## config.mk

```make
export PLATFORM = ihp-sg13g2
export DESIGN_NAME = rtc_alarm_core_flat
export DESIGN_NICKNAME = d
export VERILOG_FILES = /design/src/rtl/rtc_alarm_core_if.sv /design/src/rtl/rtc_alarm_core.sv /design/src/flat_wrapper.sv
export SDC_FILE = /design/constraint.sdc
export NUM_CORES = 1
export LEC_CHECK = 0
export ABC_AREA = 1
export BUFFER_PORTS_ARGS = -buffer_cell sg13g2_buf_2
export CAP_MARGIN = 20
export CELL_PAD_IN_SITES_DETAIL_PLACEMENT = 0
export CELL_PAD_IN_SITES_GLOBAL_PLACEMENT = 2
export CORE_ASPECT_RATIO = 0.9
export CORE_UTILIZATION = 42
export DETAILED_ROUTE_END_ITERATION = 8
export GPL_TIMING_DRIVEN = 0
export PLACE_DENSITY_LB_ADDON = 0.1
export SYNTH_ARGS = -nofsm -noshare
export SYNTH_HDL_FRONTEND = slang
export SYNTH_SLANG_ARGS = --single-unit
```

## constraint.sdc

```tcl
create_clock -name clk -period 3.7 [get_ports clk]
set_input_delay 0.185 -clock clk [delete_from_list [all_inputs] [get_ports clk]]
set_output_delay 0.185 -clock clk [all_outputs]
set_load 0.05 [all_outputs]
```

## src/rtl/rtc_alarm_core_if.sv

```systemverilog
// Board-side signal bundle of the RTC/alarm core: button/switch inputs in,
// seven-segment drive, ring and time observation out.
interface rtc_alarm_core_if;
    logic        mode12;
    logic [1:0]  view;
    logic        set_sel;
    logic        inc_h;
    logic        inc_m;
    logic        alarm_en;
    logic        snooze;
    logic [3:0]  an;
    logic [6:0]  atog;
    logic        dp;
    logic        ring;
    logic        sec_tick;
    logic [23:0] time_bcd;

    modport master (
        output mode12, view, set_sel, inc_h, inc_m, alarm_en, snooze,
        input  an, atog, dp, ring, sec_tick, time_bcd
    );

    modport slave (
        input  mode12, view, set_sel, inc_h, inc_m, alarm_en, snooze,
        output an, atog, dp, ring, sec_tick, time_bcd
    );
endinterface

```

## src/rtl/rtc_alarm_core.sv

```systemverilog
// BCD real-time clock with alarm/snooze FSM and a directly driven 4-digit
// multiplexed seven-segment display. Time is kept in 24 h BCD internally.
module rtc_alarm_core #(
    parameter int TICK_DIV   = 50000000,
    parameter int SCAN_BITS  = 15,
    parameter int RING_SECS  = 30,
    parameter int SNOOZE_MIN = 5
) (
    input  logic             clk,
    input  logic             clr_n,
    rtc_alarm_core_if.slave  bus
);
    localparam int             PW         = $clog2(TICK_DIV);
    localparam logic [PW-1:0]  PRESC_MAX  = PW'(TICK_DIV - 1);
    localparam logic [PW-1:0]  PRESC_HALF = PW'(TICK_DIV / 2);
    localparam logic [3:0]     SN_T       = 4'(SNOOZE_MIN / 10);
    localparam logic [3:0]     SN_U       = 4'(SNOOZE_MIN % 10);
    localparam logic [7:0]     RING_LAST  = 8'(RING_SECS - 1);

    localparam logic [1:0] ST_IDLE   = 2'd0;
    localparam logic [1:0] ST_RING   = 2'd1;
    localparam logic [1:0] ST_SNOOZE = 2'd2;

    // Increment a BCD digit pair, wrapping to 00 after max.
    function automatic logic [7:0] bcd_inc(input logic [7:0] v, input logic [7:0] max);
        if (v == max)             return 8'h00;
        if (v[3:0] == 4'd9)       return {v[7:4] + 4'd1, 4'd0};
        return {v[7:4], v[3:0] + 4'd1};
    endfunction

    function automatic logic [7:0] to_12h(input logic [7:0] h);
        if (h == 8'h00)                          return 8'h12;
        if (h[7:4] == 4'd1 && h[3:0] >= 4'd3)    return {4'd0, h[3:0] - 4'd2};
        if (h[7:4] == 4'd2 && h[3:0] <= 4'd1)    return {4'd0, h[3:0] + 4'd8};
        if (h[7:4] == 4'd2)                      return {4'd1, h[3:0] - 4'd2};
        return h;
    endfunction

    function automatic logic [6:0] seg7(input logic [3:0] d);
        case (d)
            4'd0:    return 7'b0000001;
            4'd1:    return 7'b1001111;
            4'd2:    return 7'b0010010;
            4'd3:    return 7'b0000110;
            4'd4:    return 7'b1001100;
            4'd5:    return 7'b0100100;
            4'd6:    return 7'b0100000;
            4'd7:    return 7'b0001111;
            4'd8:    return 7'b0000000;
            4'd9:    return 7'b0000100;
            default: return 7'b1111111;
        endcase
    endfunction

    logic [PW-1:0]        presc_q, presc_d;
    logic [SCAN_BITS-1:0] scan_q, scan_d;
    logic [7:0]           hh_q, hh_d, mm_q, mm_d, ss_q, ss_d;
    logic [7:0]           al_hh_q, al_hh_d, al_mm_q, al_mm_d;
    logic [7:0]           tgt_hh_q, tgt_hh_d, tgt_mm_q, tgt_mm_d;
    logic [1:0]           st_q, st_d;
    logic [7:0]           ring_cnt_q, ring_cnt_d;
    logic [3:0]           an_q, an_d;
    logic [6:0]           atog_q, atog_d;
    logic                 dp_q, dp_d;

    logic       tick, carry_s, carry_m, edit_m, edit_h;
    logic       match_alarm, match_snz;
    logic [4:0] sum_u, sum_t;
    logic [7:0] snz_hh, snz_mm;

    // Timekeeping and edit path.
    always_comb begin
        // NOTE: every combinational output gets a default up front so no path can infer a latch.
        tick    = (presc_q == PRESC_MAX);
        presc_d = tick ? '0 : presc_q + PW'(1);
        scan_d  = scan_q + SCAN_BITS'(1);

        edit_m  = bus.inc_m && !bus.set_sel;
        edit_h  = bus.inc_h && !bus.set_sel;
        carry_s = tick && (ss_q == 8'h59);
        carry_m = carry_s && !edit_m && (mm_q == 8'h59);

        ss_d    = tick ? bcd_inc(ss_q, 8'h59) : ss_q;
        // An edit and a tick carry both mean +1, so the carry is simply absorbed.
        mm_d    = (edit_m || carry_s) ? bcd_inc(mm_q, 8'h59) : mm_q;
        hh_d    = (edit_h || carry_m) ? bcd_inc(hh_q, 8'h23) : hh_q;

        al_mm_d = (bus.inc_m && bus.set_sel) ? bcd_inc(al_mm_q, 8'h59) : al_mm_q;
        al_hh_d = (bus.inc_h && bus.set_sel) ? bcd_inc(al_hh_q, 8'h23) : al_hh_q;

        match_alarm = tick && ({hh_d, mm_d, ss_d} == {al_hh_q, al_mm_q, 8'h00});
        match_snz   = tick && ({hh_d, mm_d, ss_d} == {tgt_hh_q, tgt_mm_q, 8'h00});
    end

    // Snooze target: current hh:mm plus SNOOZE_MIN, digit-wise BCD add.
    always_comb begin
        sum_u = {1'b0, mm_q[3:0]} + {1'b0, SN_U};
        if (sum_u > 5'd9) sum_u = sum_u - 5'd10;
        sum_t = {1'b0, mm_q[7:4]} + {1'b0, SN_T}
              + {4'd0, ({1'b0, mm_q[3:0]} + {1'b0, SN_U}) > 5'd9};
        snz_hh = hh_q;
        if (sum_t > 5'd5) begin
            sum_t  = sum_t - 5'd6;
            snz_hh = bcd_inc(hh_q, 8'h23);
        end
        snz_mm = {sum_t[3:0], sum_u[3:0]};
    end

    always_comb begin
        st_d       = st_q;
        ring_cnt_d = ring_cnt_q;
        tgt_hh_d   = tgt_hh_q;
        tgt_mm_d   = tgt_mm_q;
        if (!bus.alarm_en) begin
            st_d = ST_IDLE;
        end else begin
            case (st_q)
                ST_IDLE: if (match_alarm) begin
                    st_d       = ST_RING;
                    ring_cnt_d = '0;
                end
                ST_RING: if (bus.snooze) begin
                    st_d     = ST_SNOOZE;
                    tgt_hh_d = snz_hh;
                    tgt_mm_d = snz_mm;
                end else if (tick) begin
                    if (ring_cnt_q == RING_LAST) st_d = ST_IDLE;
                    else                         ring_cnt_d = ring_cnt_q + 8'd1;
                end
                ST_SNOOZE: if (match_snz) begin
                    st_d       = ST_RING;
                    ring_cnt_d = '0;
                end
                default: st_d = ST_IDLE;
            endcase
        end
    end

    logic [1:0]  sel;
    logic [7:0]  src_hh, src_mm, disp_hh;
    logic [3:0]  hh_tens, nib;
    logic [15:0] digits;
    logic        dp_lit;

    // Display: digit 3 leftmost, 0xF in a nibble means blank.
    always_comb begin
        sel     = scan_q[SCAN_BITS-1 -: 2];
        src_hh  = (bus.view == 2'd1) ? al_hh_q : hh_q;
        src_mm  = (bus.view == 2'd1) ? al_mm_q : mm_q;
        disp_hh = bus.mode12 ? to_12h(src_hh) : src_hh;
        hh_tens = (bus.mode12 && disp_hh[7:4] == 4'd0) ? 4'hF : disp_hh[7:4];
        case (bus.view)
            2'd0, 2'd1: digits = {hh_tens, disp_hh[3:0], src_mm};
            2'd2:       digits = {mm_q, ss_q};
            default:    digits = 16'hFFFF;
        endcase
        nib    = digits[{sel, 2'b00} +: 4];
        dp_lit = (sel == 2'd2 && !bus.view[0] && bus.view != 2'd3 && presc_q < PRESC_HALF)
              || (sel == 2'd0 && bus.mode12 && !bus.view[1] && src_hh >= 8'h12);
        an_d   = (bus.view == 2'd3) ? 4'hF : ~(4'b0001 << sel);
        atog_d = seg7(nib);
        dp_d   = ~dp_lit;
    end

    // NOTE: sequential state uses non-blocking assignments so every register samples pre-edge values.
    always_ff @(posedge clk) begin
        if (!clr_n) begin
            presc_q    <= '0;
            scan_q     <= '0;
            hh_q       <= 8'h00;
            mm_q       <= 8'h00;
            ss_q       <= 8'h00;
            al_hh_q    <= 8'h00;
            al_mm_q    <= 8'h00;
            tgt_hh_q   <= 8'h00;
            tgt_mm_q   <= 8'h00;
            st_q       <= ST_IDLE;
            ring_cnt_q <= '0;
            an_q       <= 4'hF;
            atog_q     <= 7'h7F;
            dp_q       <= 1'b1;
        end else begin
            presc_q    <= presc_d;
            scan_q     <= scan_d;
            hh_q       <= hh_d;
            mm_q       <= mm_d;
            ss_q       <= ss_d;
            al_hh_q    <= al_hh_d;
            al_mm_q    <= al_mm_d;
            tgt_hh_q   <= tgt_hh_d;
            tgt_mm_q   <= tgt_mm_d;
            st_q       <= st_d;
            ring_cnt_q <= ring_cnt_d;
            an_q       <= an_d;
            atog_q     <= atog_d;
            dp_q       <= dp_d;
        end
    end

    assign bus.sec_tick = tick;
    assign bus.ring     = (st_q == ST_RING);
    assign bus.time_bcd = {hh_q, mm_q, ss_q};
    assign bus.an       = an_q;
    assign bus.atog     = atog_q;
    assign bus.dp       = dp_q;
endmodule

```

## src/flat_wrapper.sv

```systemverilog
// flat-port wrapper written by rule: the top's interface ports become plain ports
module rtc_alarm_core_flat 
#(
    parameter int TICK_DIV   = 50000000,
    parameter int SCAN_BITS  = 15,
    parameter int RING_SECS  = 30,
    parameter int SNOOZE_MIN = 5
)
  (clk, clr_n, bus_mode12, bus_view, bus_set_sel, bus_inc_h, bus_inc_m, bus_alarm_en, bus_snooze, bus_an, bus_atog, bus_dp, bus_ring, bus_sec_tick, bus_time_bcd);
  rtc_alarm_core_if bus_i ();
  input  logic clk;
  input  logic clr_n;
  input wire logic [$bits(bus_i.mode12)-1:0] bus_mode12;
  input wire logic [$bits(bus_i.view)-1:0] bus_view;
  input wire logic [$bits(bus_i.set_sel)-1:0] bus_set_sel;
  input wire logic [$bits(bus_i.inc_h)-1:0] bus_inc_h;
  input wire logic [$bits(bus_i.inc_m)-1:0] bus_inc_m;
  input wire logic [$bits(bus_i.alarm_en)-1:0] bus_alarm_en;
  input wire logic [$bits(bus_i.snooze)-1:0] bus_snooze;
  output wire logic [$bits(bus_i.an)-1:0] bus_an;
  output wire logic [$bits(bus_i.atog)-1:0] bus_atog;
  output wire logic [$bits(bus_i.dp)-1:0] bus_dp;
  output wire logic [$bits(bus_i.ring)-1:0] bus_ring;
  output wire logic [$bits(bus_i.sec_tick)-1:0] bus_sec_tick;
  output wire logic [$bits(bus_i.time_bcd)-1:0] bus_time_bcd;
  assign bus_i.mode12 = bus_mode12;
  assign bus_i.view = bus_view;
  assign bus_i.set_sel = bus_set_sel;
  assign bus_i.inc_h = bus_inc_h;
  assign bus_i.inc_m = bus_inc_m;
  assign bus_i.alarm_en = bus_alarm_en;
  assign bus_i.snooze = bus_snooze;
  assign bus_an = bus_i.an;
  assign bus_atog = bus_i.atog;
  assign bus_dp = bus_i.dp;
  assign bus_ring = bus_i.ring;
  assign bus_sec_tick = bus_i.sec_tick;
  assign bus_time_bcd = bus_i.time_bcd;
  rtc_alarm_core #(.TICK_DIV(TICK_DIV), .SCAN_BITS(SCAN_BITS), .RING_SECS(RING_SECS), .SNOOZE_MIN(SNOOZE_MIN)) u_core (.clk(clk), .clr_n(clr_n), .bus(bus_i));
endmodule
```

### Yosys cells after proc, flatten, opt, wreduce, memory -nomap -nowiden

Memory sizes are Yosys's and may differ from the RTL's. A register that Yosys moved wholly into a read port is not among the register bits.
Index checks and enable logic that the tools add are counted.

* register bits after elaboration: 112
* bits in read-only memories: 112
* output and inout port bits: 38
* logic and storage cells: 200
* memories kept: 1

Memories
* (no name shown): words 16, width 7, read ports 1, clocked after memory_dff 1, wr ports 0, line rtc_alarm_core.sv:40 `case (d)`

* $add $sub $neg: 19
* $lt $le $gt $ge: 6
* equality and inequality tests: 30
* shift-type cells: 2
* muxes and demuxes: 81
* bitwise operators: 3
* reductions and logical operators: 43

Operator list (count)
* $mux W8: 42
* $eq A24 B24 Y1: 2
* $add A4 B1 Y4 const B: 10
* $pmux W16 S2: 1
* $mux W1: 28
* $add A26 B1 Y26 const B: 1
* $eq A26 B26 Y1 const B: 1
* $lt A26 B25 Y1 const B: 1
* $eq A8 B7 Y1 const B: 3
* $pmux W8 S3: 1
* $eq A4 B4 Y1 const B: 5
* $logic_and A1 B1 Y1: 18
* $eq A8 B6 Y1 const B: 2
* $shiftx A16 B5 Y4: 1
* $add A15 B1 Y15 const B: 1
* $mux W4: 3
* $mux W2: 5
* $add A8 B1 Y8 const B: 1
* $eq A2 B2 Y1 const B: 4
* $eq A8 B5 Y1 const B: 1
* $ge A8 B5 Y1 const B: 1
* $logic_not A8 Y1: 1
* $reduce_and A7 Y1: 1
* $logic_not A2 Y1: 3
* 29 further kinds: 47

### Depth between registers and ports, before layout

Gate-level depths: netlist of the first run.

* depth after elaboration: 21
* depth in mapped cells: 26
* mapped depth without buffers: 26

### Worst setup path before layout of the first run

OpenSTA, ideal clock, no wires.

* kind: reg2reg
* from: register u_core.mm_q[0]
* to: register u_core.ring_cnt_q[0]
* data arrival time: 2079 ps
* setup slack: 1502 ps
* cell stages (with the launch flop): 22
* cell sequence: dfrbpq_1 buf_2 inv_1 nor4_2 inv_1 nor2_1 nand3_1 nand2_1 buf_8 nand2_1 nand2_1 xnor2_1 nand3_1 nor3_1 nand3_1 nand2_1 nand2_2 nand2_2 and2_2 buf_8 nor2_2 nor2_2

* cells in the longest elaborated chain, start to end: 10
* elaborated cells between the ends (all ways): 20

RTL lines
* start: declaration: line rtc_alarm_core.sv:57 `logic [7:0] hh_q, hh_d, mm_q, mm_d, ss_q, ss_d;`
* start signal: assignment: line rtc_alarm_core.sv:186 `mm_q <= mm_d;`
* $eq A4 B4 Y1: line rtc_alarm_core.sv:27 `if (v[3:0] == 4'd9) return {v[7:4] + 4'd1, 4'd0};`
* $mux W1 (2 in series): line rtc_alarm_core.sv:27
* $mux W8: line rtc_alarm_core.sv:28 `return {v[7:4], v[3:0] + 4'd1};`
* $mux W8: line rtc_alarm_core.sv:27
* $mux W8: line rtc_alarm_core.sv:85 `mm_d = (edit_m || carry_s) ? bcd_inc(mm_q, 8'h59) : mm_q;`
* $eq A24 B24 Y1, on equally long branches: line rtc_alarm_core.sv:92, rtc_alarm_core.sv:91
* $logic_and A1 B1 Y1, on equally long branches: line rtc_alarm_core.sv:92, rtc_alarm_core.sv:91
* $ne A2 B1 Y1 (no line)
* $reduce_and A7 Y1 (no line) (*)
* end signal: assignment: line rtc_alarm_core.sv:193 `ring_cnt_q <= ring_cnt_d;`
* end: declaration: line rtc_alarm_core.sv:61 `logic [7:0] ring_cnt_q, ring_cnt_d;`

Every way passes the cells marked *; elsewhere a longest branch is shown, timed or not. The select of a mux whose other input is x is not followed.
A chain may end at the register's enable or synchronous reset.

### Worst setup path after layout of the first run

* from: register u_core.presc_q[0]
* to: register u_core.ring_cnt_q[7]

* cells in the longest elaborated chain, start to end: 10
* elaborated cells between the ends (all ways): 17

RTL lines
* start: declaration: line rtc_alarm_core.sv:55 `logic [PW-1:0] presc_q, presc_d;`
* start signal: assignment: line rtc_alarm_core.sv:183 `presc_q <= presc_d;`
* $eq A26 B26 Y1 (*): line rtc_alarm_core.sv:74 `tick = (presc_q == PRESC_MAX);`
* $logic_and A1 B1 Y1: line rtc_alarm_core.sv:80 `carry_s = tick && (ss_q == 8'h59);`
* $logic_and A1 B1 Y1 (2 in series): line rtc_alarm_core.sv:81 `carry_m = carry_s && !edit_m && (mm_q == 8'h59);`
* $logic_or A1 B1 Y1: line rtc_alarm_core.sv:86 `hh_d = (edit_h || carry_m) ? bcd_inc(hh_q, 8'h23) : hh_q;`
* $mux W8: line rtc_alarm_core.sv:86
* $eq A24 B24 Y1, on equally long branches: line rtc_alarm_core.sv:92, rtc_alarm_core.sv:91
* $logic_and A1 B1 Y1, on equally long branches: line rtc_alarm_core.sv:92, rtc_alarm_core.sv:91
* $ne A2 B1 Y1 (no line)
* $reduce_and A7 Y1 (no line) (*)

Every way passes the cells marked *; elsewhere a longest branch is shown, timed or not.

==> metrics.csv, run 1 <==
metric,value,unit
outcome,"finished, violations left",
violated checks,max-fanout violations,
Reg2Reg Depth,24,
sw frac,18.1,%
pin count of the biggest net entering global routing,17,
Die H,204,um
Top Ports,48,
Die Wd,223,um
Vias,6942,
# clock sinks,119,
Vias/cell,5.48,
DP HPWL,22700,um
Fin Setup TNS,0,ns
Sw Pwr,0.688,mW
r2r endpoint,u_core.ring_cnt_q[7],
pwr dens,232,nW/um^2
FF-to-FF Start,u_core.presc_q[0],
die area,45500,um^2
worst-path maximum fanout,8,
Iter 0 DRT Violations,300,
area post-placement,14800,um^2
Post-Synthesis Cell Area,13300,um^2
leakage,979,nW
Synth warnings,1,
routed len/inst,22.4,um
Worst Path Arrival,3.42,ns
Clk network pwr share,47.5,%
Startpoint Class,flip-flop,
Tap Count,0,
Sequential Power Share,46.5,%
Fillers,1921,
Ant. Diodes,0,
hold_sp,bus_snooze,
design internal power,3.11,mW
Total Power,3.80,mW
synth-to-layout area growth,22.9,%
core area,31100,um^2
max-slew violation count,0,
I/O Buffers,47,
layout cell share with drive strength beyond 1,12.5,%
post-route cell area,16400,um^2
1st-pass router iterations,4,
Synth Instances,1015,
Seq. cell area,5830,um^2
max-cap violations,0,
H-tree depth,5,
Multi-input gate area,6380,um^2
Post-CTS Setup Inserts,0,
Crit Path Class,flip-flop to flip-flop,
Reg2Reg Setup Slack,0.53,ns
Final ANT Viol Nets,0,
Longest Clk Path Bufs,3,
Final setup viols,0,
min cycle time layout,3.17,ns
synthesized flop and latch total,119,
dominant synthesized flop cell,dfrbpq_1,
crit path capture type,flip-flop,
Max IR drop VDD,4.23,mV
Worst Tran Pin Value,0.314,ns
clock slew seen by the registers of the worst setup and hold paths,0.02,ns
vias in the first global route,7116,
GPL Wtd Cong,0.468,
initial antenna violation count,0,
nets@finish,1270,
max-fanout violation count,1,
All-Layer GR Usage,8.46,%
Num CTS Buffers,49,
# DRC,0,
clock root buffer master,buf_8,
Fmax,0.316,GHz
Worst-Skew Late Latency,0.38,ns
hold path cells,3,
grt ovf,0,
Slew HR,87.5,%
Cell variety after synth,36,
first-pass GRT wire length,44800,um
Clock Skew,0.0193,ns
sequential area share after synthesis,43.7,%
Fin. Hold Viols,0,
Worst EP required,3.95,ns
row count,44,
Logic pwr share,6.0,%
Tightest Hold Check Type,primary input to flip-flop,
syn avg cell area,13.1,um^2
RSZ-0062 raised after global routing,no,
hold-critical path endpoint,u_core.st_q[1],
CTS tree,done,
fin crit share,85.6,%
CTS Hold Bufs,1,
post-CTS resize count,0,
drt total wl,28400,um
Initial Util,42.8,%
==> worst max path at each step <==
stage / startpoint / end / slack, ns
finish: u_core.presc_q[0] / u_core.ring_cnt_q[7] / 0.53
detailed placement: u_core.presc_q[0] / u_core.ring_cnt_q[7] / 0.56
floorplan: u_core.mm_q[0] / u_core.ring_cnt_q[0] / 1.50
CTS: u_core.presc_q[0] / u_core.ring_cnt_q[7] / 0.53
global route: u_core.presc_q[0] / u_core.ring_cnt_q[7] / 0.19
global placement: u_core.presc_q[0] / u_core.ring_cnt_q[0] / 0.90
==> through the flow <==
step	util (%)	hold slack, ns	std cells	worst slack (ns)
after global placement	47.0	0.263	1180	0.902
after global routing	52.7	0.0207	1267	0.190
after floorplan	-	0.246	1133	1.50
after detailed placement	47.6	0.271	1208	0.557
final	52.7	0.0375	1267	0.534
after CTS	52.7	0.0135	1267	0.527
==> critical path, cell delays in order, from the launching register on <==
cell      delay, ns
dfrbpq_1       0.20
nand2_2        0.08
nor3_2         0.15
nand3_1        0.15
nor2b_2        0.12
nand3_1        0.16
nor3_2         0.11
nand3_1        0.23
nand2_1        0.22
buf_8          0.12
buf_1          0.18
nand2b_1       0.12
nand2_1        0.10
xor2_1         0.13
nand3_1        0.17
a21oi_1        0.11
nand3_1        0.10
nand2_1        0.06
nand2_2        0.05
nand2_2        0.04
buf_8          0.07
buf_1          0.16
nand3_1        0.10
nand2_1        0.06
nor2_2         0.04
==> logic make-up (layout without fill, tap and decap cells) <==
kind of cell	count (synthesis)	after routing	share of synthesized area, %
other	1	119	0.0544
buffers and inverters	176	310	8.43
AND/OR/NAND/NOR	547	547	34.3
flip-flops	119	119	43.7
AO/OA/AOI/OAI	142	142	10.2
XOR/XNOR	30	30	3.26
==> area by class of cell <==
cell class / count / share of cell area [%]
Tie cell: 119 / 5.27
Sequential cell: 119 / 35.6
Clock buffer: 49 / 9.18
Clock inverter: 9 / 0.299
Multi-Input combinational cell: 719 / 38.9
Buffer: 40 / 2.28
Inverter: 136 / 4.58
Timing Repair Buffer: 76 / 3.94
==> cells in the mapped netlist (all sizes together) (2+ instances only) <==
master    n  area share (%)
a21o      2            0.19
a21oi    80             5.6
a221oi    8            0.87
a22oi     3            0.24
and2      6            0.42
buf      40             2.8
dfrbpq  119              44
inv     136             5.6
nand2   190              11
nand2b   16             1.1
nand3    71             4.8
nand3b    5            0.48
nand4    14             1.1
nor2    165             9.6
nor2b     5            0.39
nor3     62             4.4
nor4     11            0.98
o21ai    49             3.3
xnor2    28             3.0
xor2      2            0.22
==> sequential cells by signal, indices dropped and copies added, names as in the netlist <==
name               cells
u_core.bus.dp          1
u_core.al_mm_q         8
u_core.tgt_mm_q        8
u_core.ring_cnt_q      8
u_core.st_q            2
u_core.al_hh_q         8
u_core.presc_q        26
u_core.ss_q            8
u_core.bus.atog        7
u_core.scan_q         15
u_core.mm_q            8
u_core.hh_q            8
u_core.bus.an          4
u_core.tgt_hh_q        8
==> layout by cell type, fill, tap and decap left out, types with 3 or more instances in the layout <==
cell type | synthesis | layout
and2_1 | 5 | 5
nor2b_1 | 3 | 3
nand3_1 | 71 | 71
nand2b_1 | 15 | 15
nor2_1 | 142 | 142
buf_16 | 0 | 16
nor3_2 | 3 | 3
nand4_1 | 14 | 14
buf_8 | 4 | 37
tiehi | 1 | 119
nor2_2 | 23 | 23
buf_2 | 2 | 49
a22oi_1 | 3 | 3
a21oi_1 | 77 | 77
a221oi_1 | 8 | 8
a21oi_2 | 3 | 3
nand2_2 | 16 | 16
xnor2_1 | 28 | 28
nand2_1 | 174 | 174
dfrbpq_1 | 119 | 119
o21ai_1 | 49 | 49
nor3_1 | 59 | 59
buf_1 | 32 | 60
nand3b_1 | 5 | 5
inv_1 | 132 | 141
inv_2 | 3 | 3
nor4_1 | 10 | 10
==> layer usage <==
metal,global-route usage (%),wire length (um),up-vias
Metal4,0,517,0
Metal2,19.9,14700,3103
Metal3,14.4,13300,88
Metal1,-,-,3751
Metal5,0,0,-
==> power groups by stage <==
stage	clock, mW	combinational, mW	sequential (mW)
2_1_floorplan	0	0.129	1.81
3_3_place_gp	0	0.222	1.78
3_5_place_dp	0	0.227	1.78
4_1_cts	1.83	0.228	1.77
5_1_grt	1.90	0.255	1.77
6_report	1.80	0.229	1.77
No activity file was read; power rests on OpenSTA's default activity.
==> inputs of run 2 (changes only) <==
- PLACE_DENSITY: default -> 0.92
- PLACE_DENSITY_LB_ADDON: 0.1 -> default
==> run 2 against run 1 <==
Compared with the run above: the flow still finishes with violations (max-fanout violations); global-route usage decreased by 0.12 points; design area unchanged; largest power group unchanged; highest routed layer unchanged; register-to-register slack improved by 0.07 ns; worst hold slack improved by 0.014 ns; maximum frequency increased by 2.4%; die area unchanged; utilization unchanged; clock skew decreased by 0.0077 ns; clock power about the same; final cell count unchanged.
==> metrics.csv, run 2 (synthesis gave the netlist of run 1 again) <==
metric,value,unit
die area,45500,um^2
layout cell share with drive strength beyond 1,12.5,%
most frequent cells in the layout,"nand2_1 (174), nor2_1 (142), inv_1 (141)",
final std cells w/o fill,1267,
Longest Clk Path Bufs,3,
Reg2Reg Depth,24,
Startpoint Class,flip-flop,
Ant. Diodes,0,
first-pass GRT wire length,44300,um
hold path cells,3,
Clock Skew,0.0115,ns
max-slew violation count,0,
pwr dens,232,nW/um^2
Fmax,0.323,GHz
Iter 0 DRT Violations,272,
r2r endpoint,u_core.ring_cnt_q[3],
Total Power,3.80,mW
I/O Buffers,47,
Vias,6915,
Die H,204,um
Final setup viols,0,
RSZ-0062 raised after global routing,no,
FF-to-FF Start,u_core.presc_q[0],
clock root buffer master,buf_8,
Crit Path Class,flip-flop to flip-flop,
fin crit share,83.6,%
max-fanout violation count,1,
nets@finish,1270,
Die Wd,223,um
All-Layer GR Usage,8.34,%
Final ANT Viol Nets,0,
Vias/cell,5.46,
Initial Util,42.8,%
DR WL Metal3,13000,um
Fin. Hold Viols,0,
pin count of the biggest net entering global routing,17,
worst-path maximum fanout,8,
1st-pass router iterations,4,
post-place setup slack,0.591,ns
Fin Setup TNS,0,ns
grt ovf,0,
GPL Wtd Cong,0.471,
Tap Count,0,
Worst-Skew Late Latency,0.37,ns
"Core Util, Final",52.7,%
Max IR drop VDD,7.26,mV
routed wl Metal4,578,um
Multi-input gate area,6380,um^2
Worst Path Arrival,3.35,ns
Worst Tran Pin Value,0.327,ns
Worst Slack Setup Final,0.608,ns
outcome,"finished, violations left",
vias in the first global route,7000,
row count,44,
leakage,980,nW
initial antenna violation count,0,
crit path capture type,flip-flop,
Top Ports,48,
synth-to-layout area growth,22.9,%
hold_sp,bus_set_sel,
routed len/inst,22.4,um
Reg2Reg Setup Slack,0.61,ns
hold-critical path endpoint,u_core.al_mm_q[0],
Fillers,1924,
core area,31100,um^2
max-cap violations,0,
Largest regs,"u_core.presc_q: 26 flops, u_core.scan_q: 15 flops",
Top reg by flops,u_core.presc_q,
violated checks,max-fanout violations,
Num CTS Buffers,49,
drt total wl,28300,um
max reg flops,26,
# clock sinks,119,
Worst EP required,3.96,ns
Tightest Hold Check Type,primary input to flip-flop,
# DRC,0,
Cells after DPL,1208,
CTS tree,done,
Seq. cell area,5830,um^2
"most common cell after layout, fill and taps aside",nand2_1,
WL Metal2,14800,um
H-tree depth,5,
DP HPWL,22300,um
min cycle time layout,3.09,ns
Slew HR,87.0,%
clock slew seen by the registers of the worst setup and hold paths,0.02,ns
run 2: cell counts in the layout (fill, tap and decap cells not counted):
No cell type changed its count.
run 2: layout make-up:
cell class / count / area share, %
multi-input cells: 719 / 38.9
flip-flops and latches: 119 / 35.6
clock buffers: 49 / 9.18
tie cells: 119 / 5.27
inverters: 136 / 4.58
repair buffers: 76 / 3.94
plain buffers: 40 / 2.28
clock inverters: 9 / 0.299
run 2: how the worst max path moves through the flow:
stage                 startpoint              endpoint  slack [ns]  depth (start not counted)
2_1_floorplan     u_core.mm_q[0]  u_core.ring_cnt_q[0]        1.50                         21
3_3_place_gp   u_core.presc_q[0]  u_core.ring_cnt_q[0]        0.92                         22
3_5_place_dp   u_core.presc_q[0]  u_core.ring_cnt_q[3]        0.59                         24
4_1_cts        u_core.presc_q[0]  u_core.ring_cnt_q[3]        0.58                         24
5_1_grt        u_core.presc_q[0]        u_core.st_q[1]        0.27                         24
6_report       u_core.presc_q[0]  u_core.ring_cnt_q[3]        0.61                         24
run 2: power breakdown:
group	switching, mW	internal, mW
Sequential	0.00784	1.76
Combinational	0.163	0.0655
Clock	0.515	1.29
run 2: layer usage:
layer | track usage (%) | up-vias | share of wire (%)
Metal5 | 0 | - | 0
Metal4 | 0 | 0 | 2.0
Metal3 | 14.4 | 123 | 46
Metal2 | 19.4 | 3033 | 52
Metal1 | - | 3759 | -
run 2: worst max-delay path, stage by stage, from the launching register on:
cell and delay (ns):
dfrbpq_1 0.20, nand2_2 0.08, nor3_2 0.14, nand3_1 0.14, nor2b_2 0.12, nand3_1 0.17, nor3_2 0.12, nand3_1 0.20
nand2_1 0.22, buf_8 0.13, buf_1 0.17, nand2b_1 0.11, nand2_1 0.07, xor2_1 0.12, nand3_1 0.17, a21oi_1 0.12
nand3_1 0.10, nand2_1 0.06, nand2_2 0.06, nand2_2 0.05, buf_8 0.07, buf_1 0.16, nand3_1 0.11, nand2_1 0.06
nor2_2 0.03
run 2: what timing repair did:
action | 4_1_cts | 5_1_grt
endpoints found under the setup margin | 0 | 0
hold buffers | 1 | 0
gates resized for setup | 0 | 0
endpoints found under the hold margin | 2 | 0
setup buffers | 0 | 0
run 2: through the flow:
step	cell area [um^2]	hold slack (ns)
final	16400	0.0518
after global routing	16400	0.0343
after CTS	16400	0.0270
after detailed placement	14800	0.258
after global placement	14600	0.258
after floorplan	14200	0.246
